--- src/rtl/mem_read_arbiter_pkg.sv ---
// Shared types and constants for the memory read-channel arbiter.
package mem_read_arbiter_pkg;

  // Default widths used as parameter defaults by the arbiter.
  localparam int unsigned DefNumReq   = 2;
  localparam int unsigned DefAddrWdth = 4;
  localparam int unsigned DefDataWdth = 32;
  localparam int unsigned DefRespWdth = 1;
  localparam int unsigned DefTimeout  = 64;

  // Read response codes (per bit of the response field).
  localparam logic RespOkay  = 1'b1;
  localparam logic RespError = 1'b0;

  // Arbiter FSM state encoding.
  typedef enum logic [1:0] {
    StIdle   = 2'd0,
    StAddr   = 2'd1,
    StData   = 2'd2,
    StToResp = 2'd3
  } arb_state_e;

  // Increment an index modulo n.
  function automatic int unsigned wrap_inc(input int unsigned cur, input int unsigned n);
    return ((cur + 1) >= n) ? 0 : (cur + 1);
  endfunction

endpackage

--- src/rtl/mem_read_arbiter_rr_pick.sv ---
// Combinational round-robin picker: first request at or after the pointer, wrapping.
module mem_read_arbiter_rr_pick #(
  parameter int unsigned NUM_REQ = 2,
  localparam int unsigned IdxW   = (NUM_REQ > 1) ? $clog2(NUM_REQ) : 1
) (
  input  logic [NUM_REQ-1:0] i_req,
  input  logic [IdxW-1:0]    i_ptr,
  output logic               o_any,
  output logic [IdxW-1:0]    o_idx
);

  int unsigned w_dist;
  int unsigned w_best;

  // Choose the requester with the smallest forward distance from the pointer.
  always_comb begin
    o_any  = 1'b0;
    o_idx  = '0;
    w_dist = 0;
    w_best = NUM_REQ;
    for (int unsigned k = 0; k < NUM_REQ; k++) begin
      w_dist = (k + NUM_REQ - int'(i_ptr)) % NUM_REQ;
      if (i_req[k] && (w_dist < w_best)) begin
        w_best = w_dist;
        o_any  = 1'b1;
        o_idx  = IdxW'(k);
      end
    end
  end

endmodule

--- src/rtl/mem_read_arbiter.sv ---
// Shares one memory read channel (single outstanding AR/R) among NUM_REQ requesters.
// Round-robin grant held from AR issue to R handshake; a watchdog converts a hung
// read into an ERROR response so the requester is never left waiting forever.
module mem_read_arbiter
  import mem_read_arbiter_pkg::*;
#(
  parameter int unsigned NUM_REQ   = DefNumReq,
  parameter int unsigned ADDR_WDTH = DefAddrWdth,
  parameter int unsigned DATA_WDTH = DefDataWdth,
  parameter int unsigned RESP_WDTH = DefRespWdth,
  parameter int unsigned TIMEOUT   = DefTimeout,
  localparam int unsigned IdxW     = (NUM_REQ > 1) ? $clog2(NUM_REQ) : 1
) (
  input  logic                         clk,
  input  logic                         rst_n,
  input  logic [NUM_REQ-1:0]           s_ar_valid,
  input  logic [NUM_REQ*ADDR_WDTH-1:0] s_ar_addr,
  output logic [NUM_REQ-1:0]           s_ar_ready,
  output logic [NUM_REQ-1:0]           s_r_valid,
  output logic [DATA_WDTH-1:0]         s_r_data,
  output logic [RESP_WDTH-1:0]         s_r_resp,
  input  logic [NUM_REQ-1:0]           s_r_ready,
  output logic                         m_ar_valid,
  output logic [ADDR_WDTH-1:0]         m_ar_addr,
  input  logic                         m_ar_ready,
  input  logic                         m_r_valid,
  input  logic [DATA_WDTH-1:0]         m_r_data,
  input  logic [RESP_WDTH-1:0]         m_r_resp,
  output logic                         m_r_ready,
  output logic                         busy,
  output logic [IdxW-1:0]              grant_id,
  output logic                         mem_timeout
);

  // Counter wide enough to reach TIMEOUT; saturates at all-ones.
  localparam int unsigned WdW = (TIMEOUT > 1) ? $clog2(TIMEOUT + 1) : 1;

  arb_state_e           r_state;
  logic [IdxW-1:0]      r_rr_ptr;
  logic [IdxW-1:0]      r_grant_id;
  logic [ADDR_WDTH-1:0] r_addr;
  logic [WdW-1:0]       r_wd_cnt;
  logic                 r_mem_timeout;

  logic                 w_pick_any;
  logic [IdxW-1:0]      w_pick_idx;
  logic [ADDR_WDTH-1:0] w_pick_addr;
  logic [NUM_REQ-1:0]   w_onehot;
  logic                 w_req_rdy;
  logic                 w_r_hs;
  logic                 w_wd_expire;
  logic [IdxW-1:0]      w_next_ptr;

  mem_read_arbiter_rr_pick #(
    .NUM_REQ (NUM_REQ)
  ) u_rr_pick (
    .i_req (s_ar_valid),
    .i_ptr (r_rr_ptr),
    .o_any (w_pick_any),
    .o_idx (w_pick_idx)
  );

  // Select the address of the requester the picker chose.
  always_comb begin
    w_pick_addr = '0;
    for (int unsigned k = 0; k < NUM_REQ; k++) begin
      if (w_pick_idx == IdxW'(k)) begin
        w_pick_addr = s_ar_addr[k*ADDR_WDTH +: ADDR_WDTH];
      end
    end
  end

  assign w_onehot    = NUM_REQ'(1) << r_grant_id;
  assign w_req_rdy   = s_r_ready[r_grant_id];
  assign w_r_hs      = (r_state == StData) && m_r_valid && w_req_rdy;
  // Expiry only matters when no handshake happens in the same cycle.
  assign w_wd_expire = (TIMEOUT != 0) && (r_wd_cnt == WdW'(TIMEOUT - 1));
  assign w_next_ptr  = IdxW'(wrap_inc(int'(r_grant_id), NUM_REQ));

  // Arbiter FSM with grant, address, watchdog and sticky timeout registers.
  always_ff @(posedge clk or negedge rst_n) begin
    if (!rst_n) begin
      r_state       <= StIdle;
      r_rr_ptr      <= '0;
      r_grant_id    <= '0;
      r_addr        <= '0;
      r_wd_cnt      <= '0;
      r_mem_timeout <= 1'b0;
    end else begin
      unique case (r_state)
        StIdle: begin
          if (w_pick_any) begin
            r_grant_id <= w_pick_idx;
            r_addr     <= w_pick_addr;
            r_state    <= StAddr;
          end
        end
        StAddr: begin
          if (m_ar_ready) begin
            r_wd_cnt <= '0;
            r_state  <= StData;
          end
        end
        StData: begin
          if (w_r_hs) begin
            r_rr_ptr <= w_next_ptr;
            r_state  <= StIdle;
          end else begin
            if (!(&r_wd_cnt)) begin
              r_wd_cnt <= r_wd_cnt + WdW'(1);
            end
            if (w_wd_expire) begin
              r_mem_timeout <= 1'b1;
              r_state       <= StToResp;
            end
          end
        end
        StToResp: begin
          if (w_req_rdy) begin
            r_rr_ptr <= w_next_ptr;
            r_state  <= StIdle;
          end
        end
        default: r_state <= StIdle;
      endcase
    end
  end

  // Route channel signals to/from the granted requester only.
  always_comb begin
    s_ar_ready = '0;
    s_r_valid  = '0;
    s_r_data   = '0;
    s_r_resp   = '0;
    m_ar_valid = 1'b0;
    m_ar_addr  = '0;
    m_r_ready  = 1'b0;
    unique case (r_state)
      StAddr: begin
        m_ar_valid = 1'b1;
        m_ar_addr  = r_addr;
        if (m_ar_ready) begin
          s_ar_ready = w_onehot;
        end
      end
      StData: begin
        m_r_ready = w_req_rdy;
        s_r_data  = m_r_data;
        s_r_resp  = m_r_resp;
        if (m_r_valid) begin
          s_r_valid = w_onehot;
        end
      end
      StToResp: begin
        s_r_valid = w_onehot;
        s_r_resp  = {RESP_WDTH{RespError}};
        s_r_data  = '0;
      end
      default: ;
    endcase
  end

  assign busy        = (r_state != StIdle);
  assign grant_id    = r_grant_id;
  assign mem_timeout = r_mem_timeout;

endmodule

--- config.mk ---
export PLATFORM = asap7
export DESIGN_NAME = mem_read_arbiter
export DESIGN_NICKNAME = d
export VERILOG_FILES = /design/src/rtl/mem_read_arbiter_pkg.sv /design/src/rtl/mem_read_arbiter_rr_pick.sv /design/src/rtl/mem_read_arbiter.sv
export SDC_FILE = /design/constraint.sdc
export NUM_CORES = 1
export LEC_CHECK = 0
export ABC_CLOCK_PERIOD_IN_PS = 190
export BUFFER_PORTS_ARGS = -buffer_cell BUFx4_ASAP7_75t_R
export CAP_MARGIN = 20
export CELL_PAD_IN_SITES_DETAIL_PLACEMENT = 1
export CELL_PAD_IN_SITES_GLOBAL_PLACEMENT = 1
export CORE_MARGIN = 1
export CORE_UTILIZATION = 28
export CORNER = BC
export CTS_CLUSTER_DIAMETER = 8
export DETAILED_ROUTE_END_ITERATION = 10
export MAX_ROUTING_LAYER = M5
export PLACE_DENSITY = 0.83
export SETUP_SLACK_MARGIN = 15.0
export SYNTH_ARGS = -nofsm -noshare
export SYNTH_HDL_FRONTEND = slang
export SYNTH_SLANG_ARGS = --single-unit
--- constraint.sdc ---
# times in ps, capacitances in fF
create_clock -name clk -period 190 [get_ports clk]
set_clock_uncertainty 15 [all_clocks]
set_input_delay 19 -clock clk [delete_from_list [all_inputs] [get_ports clk]]
set_output_delay 19 -clock clk [all_outputs]
set_load 2 [all_outputs]
# ---- Word level (Yosys, flattened, before mapping)
# Cells that the tools add are included.
# W data, S select, Z words.
dict set report op_classes {
  n_mul 0
  n_mux 30
  n_bitwise 1
  shifts 1
  magnitude_cmp 4
  n_div 0
  eq_ne 11
  n_reduce_logical 14
  addsub 4
}
# operator n
set ops {}
lappend ops {{$mux W32} 1}
lappend ops {{$mux W7} 3}
lappend ops {{$mux W2} 9}
lappend ops {{$pmux W7 S2} 1}
lappend ops {{$mux W1} 11}
lappend ops {{$ne A2 B2 Y1 const B} 5}
lappend ops {{$mux W4} 2}
lappend ops {{$pmux W2 S4} 1}
lappend ops {{$reduce_and A4 Y1} 2}
lappend ops {{$add A7 B1 Y7 const B} 1}
lappend ops {{$eq A7 B6 Y1 const B} 1}
lappend ops {{$reduce_and A7 Y1} 1}
lappend ops {{$reduce_and A3 Y1} 2}
lappend ops {{$reduce_bool A2 Y1} 3}
lappend ops {{$eq A2 B2 Y1 const B} 2}
lappend ops {{$logic_and A1 B1 Y1} 4}
lappend ops {{$lt A1 B2 Y1 const B} 2}
lappend ops {{$pmux W2 S2} 1}
lappend ops {{$ne A3 B3 Y1 const B} 1}
lappend ops {{$add A1 B1 Y2 const B} 1}
lappend ops {{$eq A2 B1 Y1 const B} 1}
lappend ops {{$ge A2 B2 Y1 const B} 1}
lappend ops {{$logic_not A2 Y1} 1}
lappend ops {{$lt A1 B2 Y1} 1}
lappend ops {{6 further kinds} 7}
dict set report word_totals {
  mem_bits_rw 0
  romBits 0
  input_bits 49
  word_cells 71
  latchBits 0
  register_bits 16
  output_inout_bits 46
  memories 0
}

# ---- Logic depth before layout (Yosys ltp)
# Gate-level depths: netlist of the first run.
dict set report depth {
  ltp_word 9
  depth_mapped 6
  ltp_nobuf 5
}

# ---- Cells and area by module
# Synthesis of the first run repeated with hierarchy kept, for this count alone.
dict set report hier_totals {
  hier_cells 157
  hier_area_um2 18.531
}
# mod seq_area_each_um2 n_inst cells_each area_per_inst_um2
set modules_own_cells {}
lappend modules_own_cells {mem_read_arbiter 6.065 1 154 18.283}
lappend modules_own_cells {mem_read_arbiter_rr_pick 0.000 1 3 0.248}

# ---- Worst setup path after synthesis of the first run
# OpenSTA, ideal clock, no wires.
dict set report synth_path {
  kind {register -> register}
  startpoint {reg r_wd_cnt[1]}
  endpoint {reg r_wd_cnt[0]}
  required_time_ps 159.8
  path_stages_with_launch 6
  setup_time_ps 15.2
  setup_slack_ps -2.8
  n_path_buf 0
  period_less_slack_ps 192.8
  arrival_time_ps 162.5
  path_cell_list {DFFASRHQNx1 -> OR4x1 -> OA211x2 -> OA22x2 -> OR2x2 -> OAI21x1}
}
dict set report synth_between {
  elab_chain_len 3
}
# item line_no
set synth_rtl {}
lappend synth_rtl {{from (decl)} mem_read_arbiter.sv:42} ;# logic [WdW-1:0] r_wd_cnt;
lappend synth_rtl {{from (signal assigned)} mem_read_arbiter.sv:110} ;# r_wd_cnt <= r_wd_cnt + WdW'(1);
lappend synth_rtl {{$reduce_and A7 Y1} mem_read_arbiter.sv:109} ;# if (!(&r_wd_cnt)) begin
lappend synth_rtl {{$ne A2 B2 Y1 (no source line)} n/a}
lappend synth_rtl {{$reduce_and A4 Y1 (no source line)} n/a}
# No other way between the ends.
# A chain may end at the register's enable or synchronous reset.

# ---- Worst setup path after layout of the first run
dict set report layout_path {
  startpoint {reg r_state[0]}
  endpoint {out s_r_valid[0]}
}
dict set report layout_between {
  elab_chain_len 2
  elab_cells_between_ends 3
  classes_between {eq/ne (2); mux (1)}
}
# item line_no
set layout_rtl {}
lappend layout_rtl {{from (decl)} mem_read_arbiter.sv:38} ;# arb_state_e r_state;
lappend layout_rtl {{from (signal assigned)} mem_read_arbiter.sv:83} ;# r_state <= StIdle;
lappend layout_rtl {{from (signal assigned)} mem_read_arbiter.sv:95} ;# r_state <= StAddr;
lappend layout_rtl {{from (signal assigned)} mem_read_arbiter.sv:101} ;# r_state <= StData;
lappend layout_rtl {{$eq A2 B2 Y1} mem_read_arbiter.sv:138} ;# unique case (r_state)
lappend layout_rtl {{$pmux W2 S2 *} mem_read_arbiter.sv:138}
lappend layout_rtl {{to (decl)} mem_read_arbiter.sv:19} ;# output logic [NUM_REQ-1:0] s_r_valid,
# Mark *: on every way between the ends. The rest lies on a longest branch, timed or not.

==> flow_metrics.tcl, run 1 <==
set metrics [dict create \
    status "complete, but fails checks" \
    violations "setup timing" \
    ir_worst_vdd_mv 7.91 \
    worstHoldPathType "in2reg" \
    worst_pin_slew_ps 58.3 \
    die_w_um 10.0 \
    drt_pre_antenna_iters 3 \
    core_area_um2 62.6 \
    drt-initial-drc-count 31 \
    layout_commonest_cell "BUFx4" \
    drt_wl_total_um 763 \
    rsz0062_at_grt "yes" \
    p_leak_nw 24.4 \
    start_kind "flop" \
    max_slew_margin_pct 81.8 \
    fin_ws_ps -9.33 \
    drive_gt1_share_pct 59.0 \
    grt_overflow 0 \
    synth.cell_area_um2 18.1 \
    multiInputGateArea_um2 11.1 \
    worstPathMaxFanout 4 \
    cp.arrival_ps 165 \
    drcViolationCount 0 \
    dieArea_um2 101 \
    hold_violations 0 \
    r2r_slack_ps -2 \
    die_y_um 10.0 \
    final_cells 353 \
    crit_required_ps 156 \
    n_fill_cell 487 \
    worst_setup_path_end_kind "output port" \
    ys_seq_area_share_pct 33.5 \
    cts_root_buffer "BUFx2" \
    gp_congestion 0.514 \
    fp-row-count 29 \
    powerDensity_nw_per_um2 39300 \
    numCtsBuffers 3 \
    port_buffers 94 \
    vias 2071 \
    syn_to_final_growth_pct 99.2 \
    via_per_inst 5.87 \
    synth_cells 150 \
    htreeDepth 1 \
    ioPinCount 95 \
    cts.clk_slew.worst_paths_ps 21 \
    grt_max_degree 17 \
    dp_cells 323 \
    finalCritPeriodShare_pct 105 \
    synth_cell_types 25 \
    maxCapViolations 0 \
    slew_viol_final 0 \
    cts_buffer_depth 2 \
    grt_pass1_vias 2009 \
    final_cell_mix "50 x BUFx4, 37 x BUFx4f, 32 x AND3x1" \
    ys_ff_latch 16 \
    hpwl_um 499 \
    grt_pass1_wl_um 1100 \
    clk_latency_ps 32 \
    cts_tree "done" \
    setup_viol 50 \
    post_drt_wl_per_cell_um 2.16 \
    fin_nets 346 \
    critPathKind "reg2out" \
    antenna_left 0 \
    track_usage_pct 11.5 \
    syn_area_per_cell_um2 0.121 \
    clkSinkCount 16 \
    fin_crit_ps 199 \
    initial_core_util_pct 28.9 \
    max_freq_mhz 5020 \
    seq_area_um2 6.07 \
    yosys_warnings 1 \
    total_power_w 0.00141 \
    n_antenna_cell 0 \
]
-- timing repair --
action / in CTS / in global routing
pin swaps: 17 / 12
setup buffers: 14 / 4
gates cloned: 3 / 2
hold endpoints to repair: 18 / 0
hold buffers: 4 / 0
setup endpoints to repair: 57 / 59
gates resized for setup: 69 / 21
-- Yosys cell counts --
cell | count | area [um2]
AND3x2 | 1 | 0.102
INVx1 | 14 | 0.612
OA22x2 | 1 | 0.146
OR4x1 | 2 | 0.204
BUFx2 | 7 | 0.510
NOR2x1 | 8 | 0.700
NAND2x2 | 1 | 0.146
OAI21x1 | 3 | 0.350
BUFx5 | 1 | 0.117
AO32x1 | 1 | 0.117
AND2x4 | 1 | 0.146
AO21x1 | 4 | 0.350
TIEHIx1 | 1 | 0.0437
BUFx3 | 1 | 0.0875
OR2x2 | 1 | 0.0875
AND2x2 | 7 | 0.612
OAI22x1 | 6 | 0.875
AOI21x1 | 5 | 0.583
OR3x1 | 7 | 0.612
OA21x2 | 7 | 0.714
AND3x1 | 33 | 2.89
OA211x2 | 6 | 0.700
NAND2x1 | 13 | 1.14
INVx2 | 3 | 0.175
DFFASRHQNx1 | 16 | 6.07
-- layout make-up --
cell class	instances	share of cell area, %
repair buffers	136	42.9
multi-input cells	107	30.7
flip-flops and latches	16	16.8
well taps	58	4.70
inverters	17	2.31
tie cells	16	1.94
clock buffers	3	0.607
-- worst max-delay path, cell delays in order, from the launching register on --
cell         delay (ps)
DFFASRHQNx1          56
INVx2                14
BUFx6f               15
OA21x2               18
AND2x2               17
BUFx6f               12
-- cell families (layout without fill, tap and decap cells) --
logic type,count (synthesis),after routing,synth area share (%)
other,1,16,0.242
flip-flops,16,16,33.5
AND/OR/NAND/NOR,74,74,36.7
buffers and inverters,26,156,8.31
AO/OA/AOI/OAI,33,33,21.2
-- final timing paths --
check | from | end | cells after the start
max | r_state[0] | s_r_valid[0] | 5
min | s_ar_addr[4] | r_addr[0] | 4
max reg2reg | r_state[1] | r_wd_cnt[3] | 8
min reg2reg | mem_timeout | mem_timeout | 1
max in group asynchronous | rst_n | r_rr_ptr | 3
min in group asynchronous | rst_n | mem_timeout | 3
-- report_power, final --
| part | internal (W) | total (W) | switching, W |
|---|---|---|---|
| combinational | 0.000647 | 0.00114 | 0.000495 |
| clock | 0.0000216 | 0.0000620 | 0.0000404 |
| sequential | 0.000171 | 0.000210 | 0.0000391 |
| total | 0.000840 | 0.00141 | 0.000575 |
-- layer usage --
layer / wire (um) / share of wire, % / GRT usage, % / vias up
M6: 0 / 0 / - / 0
M4: 94 / 12 / 3.63 / 23
M3: 373 / 49 / 18.7 / 148
M1: - / - / - / 790
M7: 0 / 0 / - / -
M5: 18 / 2.4 / 1.79 / 0
M2: 276 / 36 / 18.4 / 1110
-- per-stage QoR --
stage	setup TNS (ps)	util [%]	worst slack (ps)	cell area [um2]	hold slack (ps)
after floorplan	-6.43	-	-1.68	18.7	-12.9
after global placement	0	49.2	8.29	30.8	13.5
after detailed placement	0	49.2	4.12	30.8	13.1
after CTS	-143	55.7	-6.70	34.9	1.70
after global routing	-503	57.5	-13.3	36.0	1.41
final	-215	57.5	-9.33	36.0	1.36
-- registers in the layout (all words and copies together) (netlist names) --
register and flops:
grant_id 1, mem_timeout 1, r_addr 4, r_rr_ptr 1, r_state 2, r_wd_cnt 7
Power figures use the tool's default switching activity.
==> inputs of run 2 (changes only) <==
--- a/config.mk
+++ b/config.mk
@@ -5,18 +5,19 @@
 export SDC_FILE = /design/constraint.sdc
 export NUM_CORES = 1
 export LEC_CHECK = 0
+export ABC_AREA = 1
 export ABC_CLOCK_PERIOD_IN_PS = 190
 export BUFFER_PORTS_ARGS = -buffer_cell BUFx4_ASAP7_75t_R
 export CAP_MARGIN = 20
 export CELL_PAD_IN_SITES_DETAIL_PLACEMENT = 1
 export CELL_PAD_IN_SITES_GLOBAL_PLACEMENT = 1
 export CORE_MARGIN = 1
-export CORE_UTILIZATION = 28
+export CORE_UTILIZATION = 29
 export CORNER = BC
 export CTS_CLUSTER_DIAMETER = 8
 export DETAILED_ROUTE_END_ITERATION = 10
 export MAX_ROUTING_LAYER = M5
-export PLACE_DENSITY = 0.83
+export PLACE_DENSITY = 0.82
 export SETUP_SLACK_MARGIN = 15.0
 export SYNTH_ARGS = -nofsm -noshare
 export SYNTH_HDL_FRONTEND = slang
==> run 2 against run 1 <==
The run still ends with setup timing unresolved. Highest routed layer unchanged. Worst hold slack got worse by 0.11 ps. Power rose by 4.3%. Critical path type unchanged. Largest cell class unchanged. Die area up 8.3%.
==> flow_metrics.tcl, run 2 <==
set metrics [dict create \
    track_usage_pct 10.4 \
    post_drt_wl_per_cell_um 1.85 \
    vias 2220 \
    cp_slowest_stage_delay_ps 59 \
    drt_wl_total_um 743 \
    port_buffers 94 \
    maxCapViolations 0 \
    rsz0062_at_grt "yes" \
    gp_congestion 0.499 \
    max_freq_mhz 4910 \
    cts_buffer_depth 2 \
    synth_cells 183 \
    final_cell_mix "51 x BUFx4, 43 x BUFx4f, 40 x AND3x1" \
    multiInputGateArea_um2 13.1 \
    grt_pass1_vias 2201 \
    antenna_left 0 \
    grt_overflow 0 \
    post_dp_cell_area_um2 33.6 \
    grt_pass1_wl_um 1130 \
    violations "setup timing" \
    critPathKind "reg2out" \
    synth.cell_area_um2 20.7 \
    cts.clk_slew.worst_paths_ps 24 \
    start_kind "flop" \
    synth_top_cell_by_area "DFFASRHQNx1" \
    max_slew_margin_pct 81.7 \
    crit_slowest_cell "DFFASRHQNx1" \
    crit_required_ps 156 \
    clkSinkCount 16 \
    n_fill_cell 530 \
    synth_top_cell_area_share_pct 29.3 \
    ys_seq_area_share_pct 29.3 \
    fin_nets 391 \
    startpoint "r_state[1]" \
    via_per_inst 5.54 \
    slew_viol_final 0 \
    grt_max_degree 34 \
    drt_pre_antenna_iters 2 \
    ys_top_cells_by_area "DFFASRHQNx1 29%, AND3x1 17%, NAND2x1 14%" \
    yosys_warnings 1 \
    top_regs "r_wd_cnt (7), r_addr (4), r_state (2)" \
    syn_to_final_growth_pct 86.8 \
    clk_latency_ps 33 \
    ys_ff_latch 16 \
    hold_violations 0 \
    finalCritPeriodShare_pct 107 \
    cts_tree "done" \
    n_antenna_cell 0 \
    seq_area_um2 6.07 \
    post-route-util_pct 57.0 \
    cp.arrival_ps 170 \
    synth_flop_cell "DFFASRHQNx1" \
    drcViolationCount 0 \
    crit_chain "INVx5 > NOR2x2 > BUFx6f > INVx6 > NOR2x1 > BUFx4f" \
    largest_reg_flops 7 \
    worstPathMaxFanout 6 \
    synth_cell_types 19 \
    crit-reg2reg-launch "r_state[1]" \
    core_area_um2 67.8 \
    powerDensity_nw_per_um2 38200 \
    worst_setup_path_end_kind "output port" \
    die_y_um 10.4 \
    min-delay-start "s_ar_valid[1]" \
    dieArea_um2 109 \
    worst_pin_slew_ps 58.4 \
    syn_area_per_cell_um2 0.113 \
    p_leak_nw 24.8 \
    max_flop_register "r_wd_cnt" \
    drive_gt1_share_pct 50.1 \
    status "complete, but fails checks" \
    worstHoldPathType "in2reg" \
    hpwl_um 542 \
    final_cell_area_um2 38.6 \
    initial_core_util_pct 30.5 \
    ir_worst_vdd_mv 6.27 \
    cts_root_buffer "BUFx2" \
    htreeDepth 1 \
    async_flop_share_pct 100 \
    fp-row-count 30 \
    fin_ws_ps -13.6 \
    layout_commonest_cell "BUFx4" \
    hold_ws_ps 1.25 \
    fin_crit_ps 204 \
    numCtsBuffers 3 \
    yosys-top-cells-count "41 x AND3x1, 33 x NAND2x1, 22 x NOR2x1" \
    setup_viol 56 \
    die_w_um 10.4 \
    ioPinCount 95 \
    drt-initial-drc-count 62 \
    yosysMostFrequentCell "AND3x1" \
]
-- run 2: logic make-up after synthesis --
logic type	after synthesis	synth area share [%]
AND/OR/NAND/NOR	104	45.5
flip-flops	16	29.3
AO/OA/AOI/OAI	31	16.5
other	1	0.212
buffers and inverters	31	8.46
-- run 2: final timing paths --
kind | cells past startpoint | end | slack, ps
max | 6 | m_ar_addr[1] | -14
min | 4 | grant_id | 1
max reg2reg | 9 | r_wd_cnt[3] | -14
min in group asynchronous | 3 | r_wd_cnt[2] | 1
max in group asynchronous | 3 | r_wd_cnt[1] | 144
min reg2reg | 1 | r_addr[0] | 26
-- run 2: area by class of cell --
type	count	area share (%)
Tie cell	16	1.81
Sequential cell	16	15.7
Tap cell	60	4.53
Multi-Input combinational cell	135	34.0
Inverter	23	3.10
Clock buffer	4	1.02
Timing Repair Buffer	147	39.8
-- run 2: metal layers --
layer,vias up,GRT usage (%),wire [um]
M7,-,-,0
M6,0,-,0
M5,0,1.45,18
M4,21,2.94,86
M3,145,15.8,346
M2,1164,18.8,292
M1,890,-,-
-- run 2: where the power goes --
part	internal [W]	switching [W]	leakage [nW]
sequential	0.000165	0.0000431	1.77
combinational	0.000599	0.000580	22.8
clock	0.0000450	0.0000441	0.283
total	0.000809	0.000667	24.8
-- run 2: metrics by stage --
step / worst slack [ps] / total power [W] / setup TNS (ps) / instances
final: -13.6 / 0.00148 / -499 / 401
after global routing: -19.3 / 0.00153 / -780 / 401
after floorplan: -11.7 / 0.000801 / -81.7 / 198
after CTS: -11.2 / 0.00140 / -318 / 394
after global placement: 6.29 / 0.00114 / 0 / 361
after detailed placement: 2.98 / 0.00115 / 0 / 361
-- run 2: timing repair --
action / in CTS / in global routing
cloned: 0 / 1
hold endpoints to repair: 21 / 0
setup buffers: 13 / 6
resized for setup: 63 / 10
endpoints found under the setup margin: 59 / 60
hold buffers: 16 / 0
pin swaps: 42 / 11
-- run 2: worst max-delay path: cells and delay by family, from the launching register on --
family | cells | cell delay [ps]
DFF | 1 | 59
buffers and inverters | 4 | 55
and+or+nand+nor | 2 | 19
==> inputs of run 3 (changes only) <==
--- a/config.mk
+++ b/config.mk
@@ -6,18 +6,19 @@
 export NUM_CORES = 1
 export LEC_CHECK = 0
 export ABC_AREA = 1
-export ABC_CLOCK_PERIOD_IN_PS = 190
+export ABC_CLOCK_PERIOD_IN_PS = 230
 export BUFFER_PORTS_ARGS = -buffer_cell BUFx4_ASAP7_75t_R
 export CAP_MARGIN = 20
 export CELL_PAD_IN_SITES_DETAIL_PLACEMENT = 1
 export CELL_PAD_IN_SITES_GLOBAL_PLACEMENT = 1
 export CORE_MARGIN = 1
-export CORE_UTILIZATION = 29
+export CORE_UTILIZATION = 32
 export CORNER = BC
-export CTS_CLUSTER_DIAMETER = 8
+export CTS_CLUSTER_DIAMETER = 30
 export DETAILED_ROUTE_END_ITERATION = 10
 export MAX_ROUTING_LAYER = M5
-export PLACE_DENSITY = 0.82
+export PLACE_DENSITY = 0.86
+export REMOVE_ABC_BUFFERS = 1
 export SETUP_SLACK_MARGIN = 15.0
 export SYNTH_ARGS = -nofsm -noshare
 export SYNTH_HDL_FRONTEND = slang
==> constraint.sdc (replaced) <==
# times in ps, capacitances in fF
create_clock -name clk -period 230 [get_ports clk]
set_clock_uncertainty 15 [all_clocks]
set_input_delay 23 -clock clk [delete_from_list [all_inputs] [get_ports clk]]
set_output_delay 23 -clock clk [all_outputs]
set_load 2 [all_outputs]
==> run 3 against run 2 <==
The run now ends clean. Worst hold slack better by 0.38 ps. First-iteration DRC count down 73%. Cell area down 12%. Non-clock buffer count down 36. Critical path type unchanged.
==> flow_metrics.tcl, run 3 (synthesis results as in run 2) <==
set metrics [dict create \
    cp_slowest_stage_delay_ps 56 \
    max_flop_register "r_wd_cnt" \
    cts.clk_slew.worst_paths_ps 23 \
    ir_worst_vdd_mv 6.34 \
    port_buffers 94 \
    largest_reg_flops 7 \
    final_cell_mix "94 x BUFx4, 41 x AND3x1, 33 x NAND2x1" \
    cts_root_buffer "BUFx2" \
    critPathTopFamily "flip-flops" \
    worstHoldPathType "in2reg" \
    clk_latency_ps 33 \
    finalCritPeriodShare_pct 91.2 \
    drcViolationCount 0 \
    r2r_slack_ps 22 \
    die_y_um 10.0 \
    numCtsBuffers 3 \
    via_per_inst 5.60 \
    crit_buf_inv 2 \
    vias 2034 \
    crit_required_ps 192 \
    maxCapViolations 0 \
    antenna_left 0 \
    worst_setup_path_end_kind "output port" \
    grt_pass1_wl_um 979 \
    powerDensity_nw_per_um2 29600 \
    grt_pass1_vias 2142 \
    htreeDepth 1 \
    layout_commonest_cell "BUFx4" \
    drive_gt1_share_pct 41.6 \
    hpwl_um 513 \
    drt-initial-drc-count 17 \
    rsz0062_at_grt "no" \
    worst_pin_slew_ps 59.4 \
    ioPinCount 95 \
    cp.arrival_ps 172 \
    drt_wl_total_um 619 \
    crit_chain "BUFx3 > AO21x2 > NOR2x1 > BUFx4" \
    start_kind "flop" \
    critPathKind "reg2out" \
    p_leak_nw 19.7 \
    grt_max_degree 34 \
    cts_buffer_depth 2 \
    total_power_w 0.00100 \
    fp-row-count 29 \
    n_fill_cell 501 \
    syn_to_final_growth_pct 63.8 \
    max_freq_mhz 4770 \
    cts_tree "done" \
    grt_overflow 0 \
    n_antenna_cell 0 \
    top_regs "r_wd_cnt (7), r_addr (4), r_state (2)" \
    place_ws_ps 16.2 \
    worstPathMaxFanout 4 \
    core_area_um2 62.6 \
    die_w_um 10.0 \
    dieArea_um2 101 \
    post-route-util_pct 54.1 \
    post_drt_wl_per_cell_um 1.71 \
    max_slew_margin_pct 81.4 \
    setup_viol 0 \
    gp_congestion 0.551 \
    status "finished, final reports clean" \
    fin_nets 355 \
    drt_pre_antenna_iters 2 \
    initial_core_util_pct 33.0 \
    crit_slowest_cell "DFFASRHQNx1" \
    hold_violations 0 \
    slew_viol_final 0 \
    fin_crit_ps 210 \
    clkSinkCount 16 \
    track_usage_pct 9.99 \
    fin_ws_ps 20.3 \
]
-- run 3: changes by cell type in the layout (fill, tap and decap cells not counted), sizes merged --
cell and change:
BUF -36
-- run 3: worst reg2reg max path, stage by stage (launching register included) --
cell	delay (ps)
DFFASRHQNx1	45
BUFx6f	18
BUFx3	16
INVx1	8
NOR2x1	19
OAI21x1	12
OAI21x1	9
AOI21x1	31
NAND2x1	13
NAND2x1	12
-- run 3: where the power goes --
group	total, W	switching [W]	internal, W
logic	0.000757	0.000405	0.000352
registers	0.000173	0.0000369	0.000136
clock network	0.0000729	0.0000358	0.0000372
total	0.00100	0.000478	0.000525
-- run 3: final timing paths --
| check | from | to | cells after the start |
|---|---|---|---|
| setup / recovery | r_state[1] | s_r_valid[1] | 4 |
| hold / removal | s_ar_addr[7] | r_addr[3] | 4 |
| setup reg to reg | r_state[0] | r_wd_cnt[0] | 9 |
| hold reg to reg | r_rr_ptr | r_rr_ptr | 1 |
| max in group asynchronous | rst_n | r_state[1] | 3 |
| min in group asynchronous | rst_n | r_addr[1] | 3 |
-- run 3: metrics by stage --
stage | instances | hold slack, ps | instance area (um2) | TNS [ps]
floorplan | 190 | -8.90 | 20.7 | -474
global placement | 346 | 17.5 | 32.3 | 0
detailed placement | 346 | 17.1 | 32.3 | 0
CTS | 362 | 0.795 | 33.7 | 0
global route | 363 | 1.39 | 33.9 | 0
finish | 363 | 1.63 | 33.9 | 0
-- run 3: what timing repair did --
action,in CTS,in global routing
setup buffers,4,1
endpoints found under the hold margin,21,0
endpoints found under the setup margin,44,34
pin swaps,0,0
hold buffers,8,0
gates resized for setup,1,2
-- run 3: layout make-up --
type | instances | area (um2) | area share (%)
Inverter | 23 | 1.11 | 3.27
Tie cell | 16 | 0.700 | 2.07
Clock buffer | 4 | 0.394 | 1.16
Tap cell | 58 | 1.69 | 4.99
Timing Repair Buffer | 111 | 11.1 | 32.7
Sequential cell | 16 | 6.07 | 17.9
Multi-Input combinational cell | 135 | 12.8 | 37.9
-- run 3: per-layer routing --
layer / wire length, um / vias up / track usage (%)
M6: 0 / 0 / -
M5: 60 / 0 / 4.00
M1: - / 818 / -
M3: 297 / 125 / 16.5
M7: 0 / - / -
M2: 201 / 1022 / 13.8
M4: 60 / 69 / 3.06
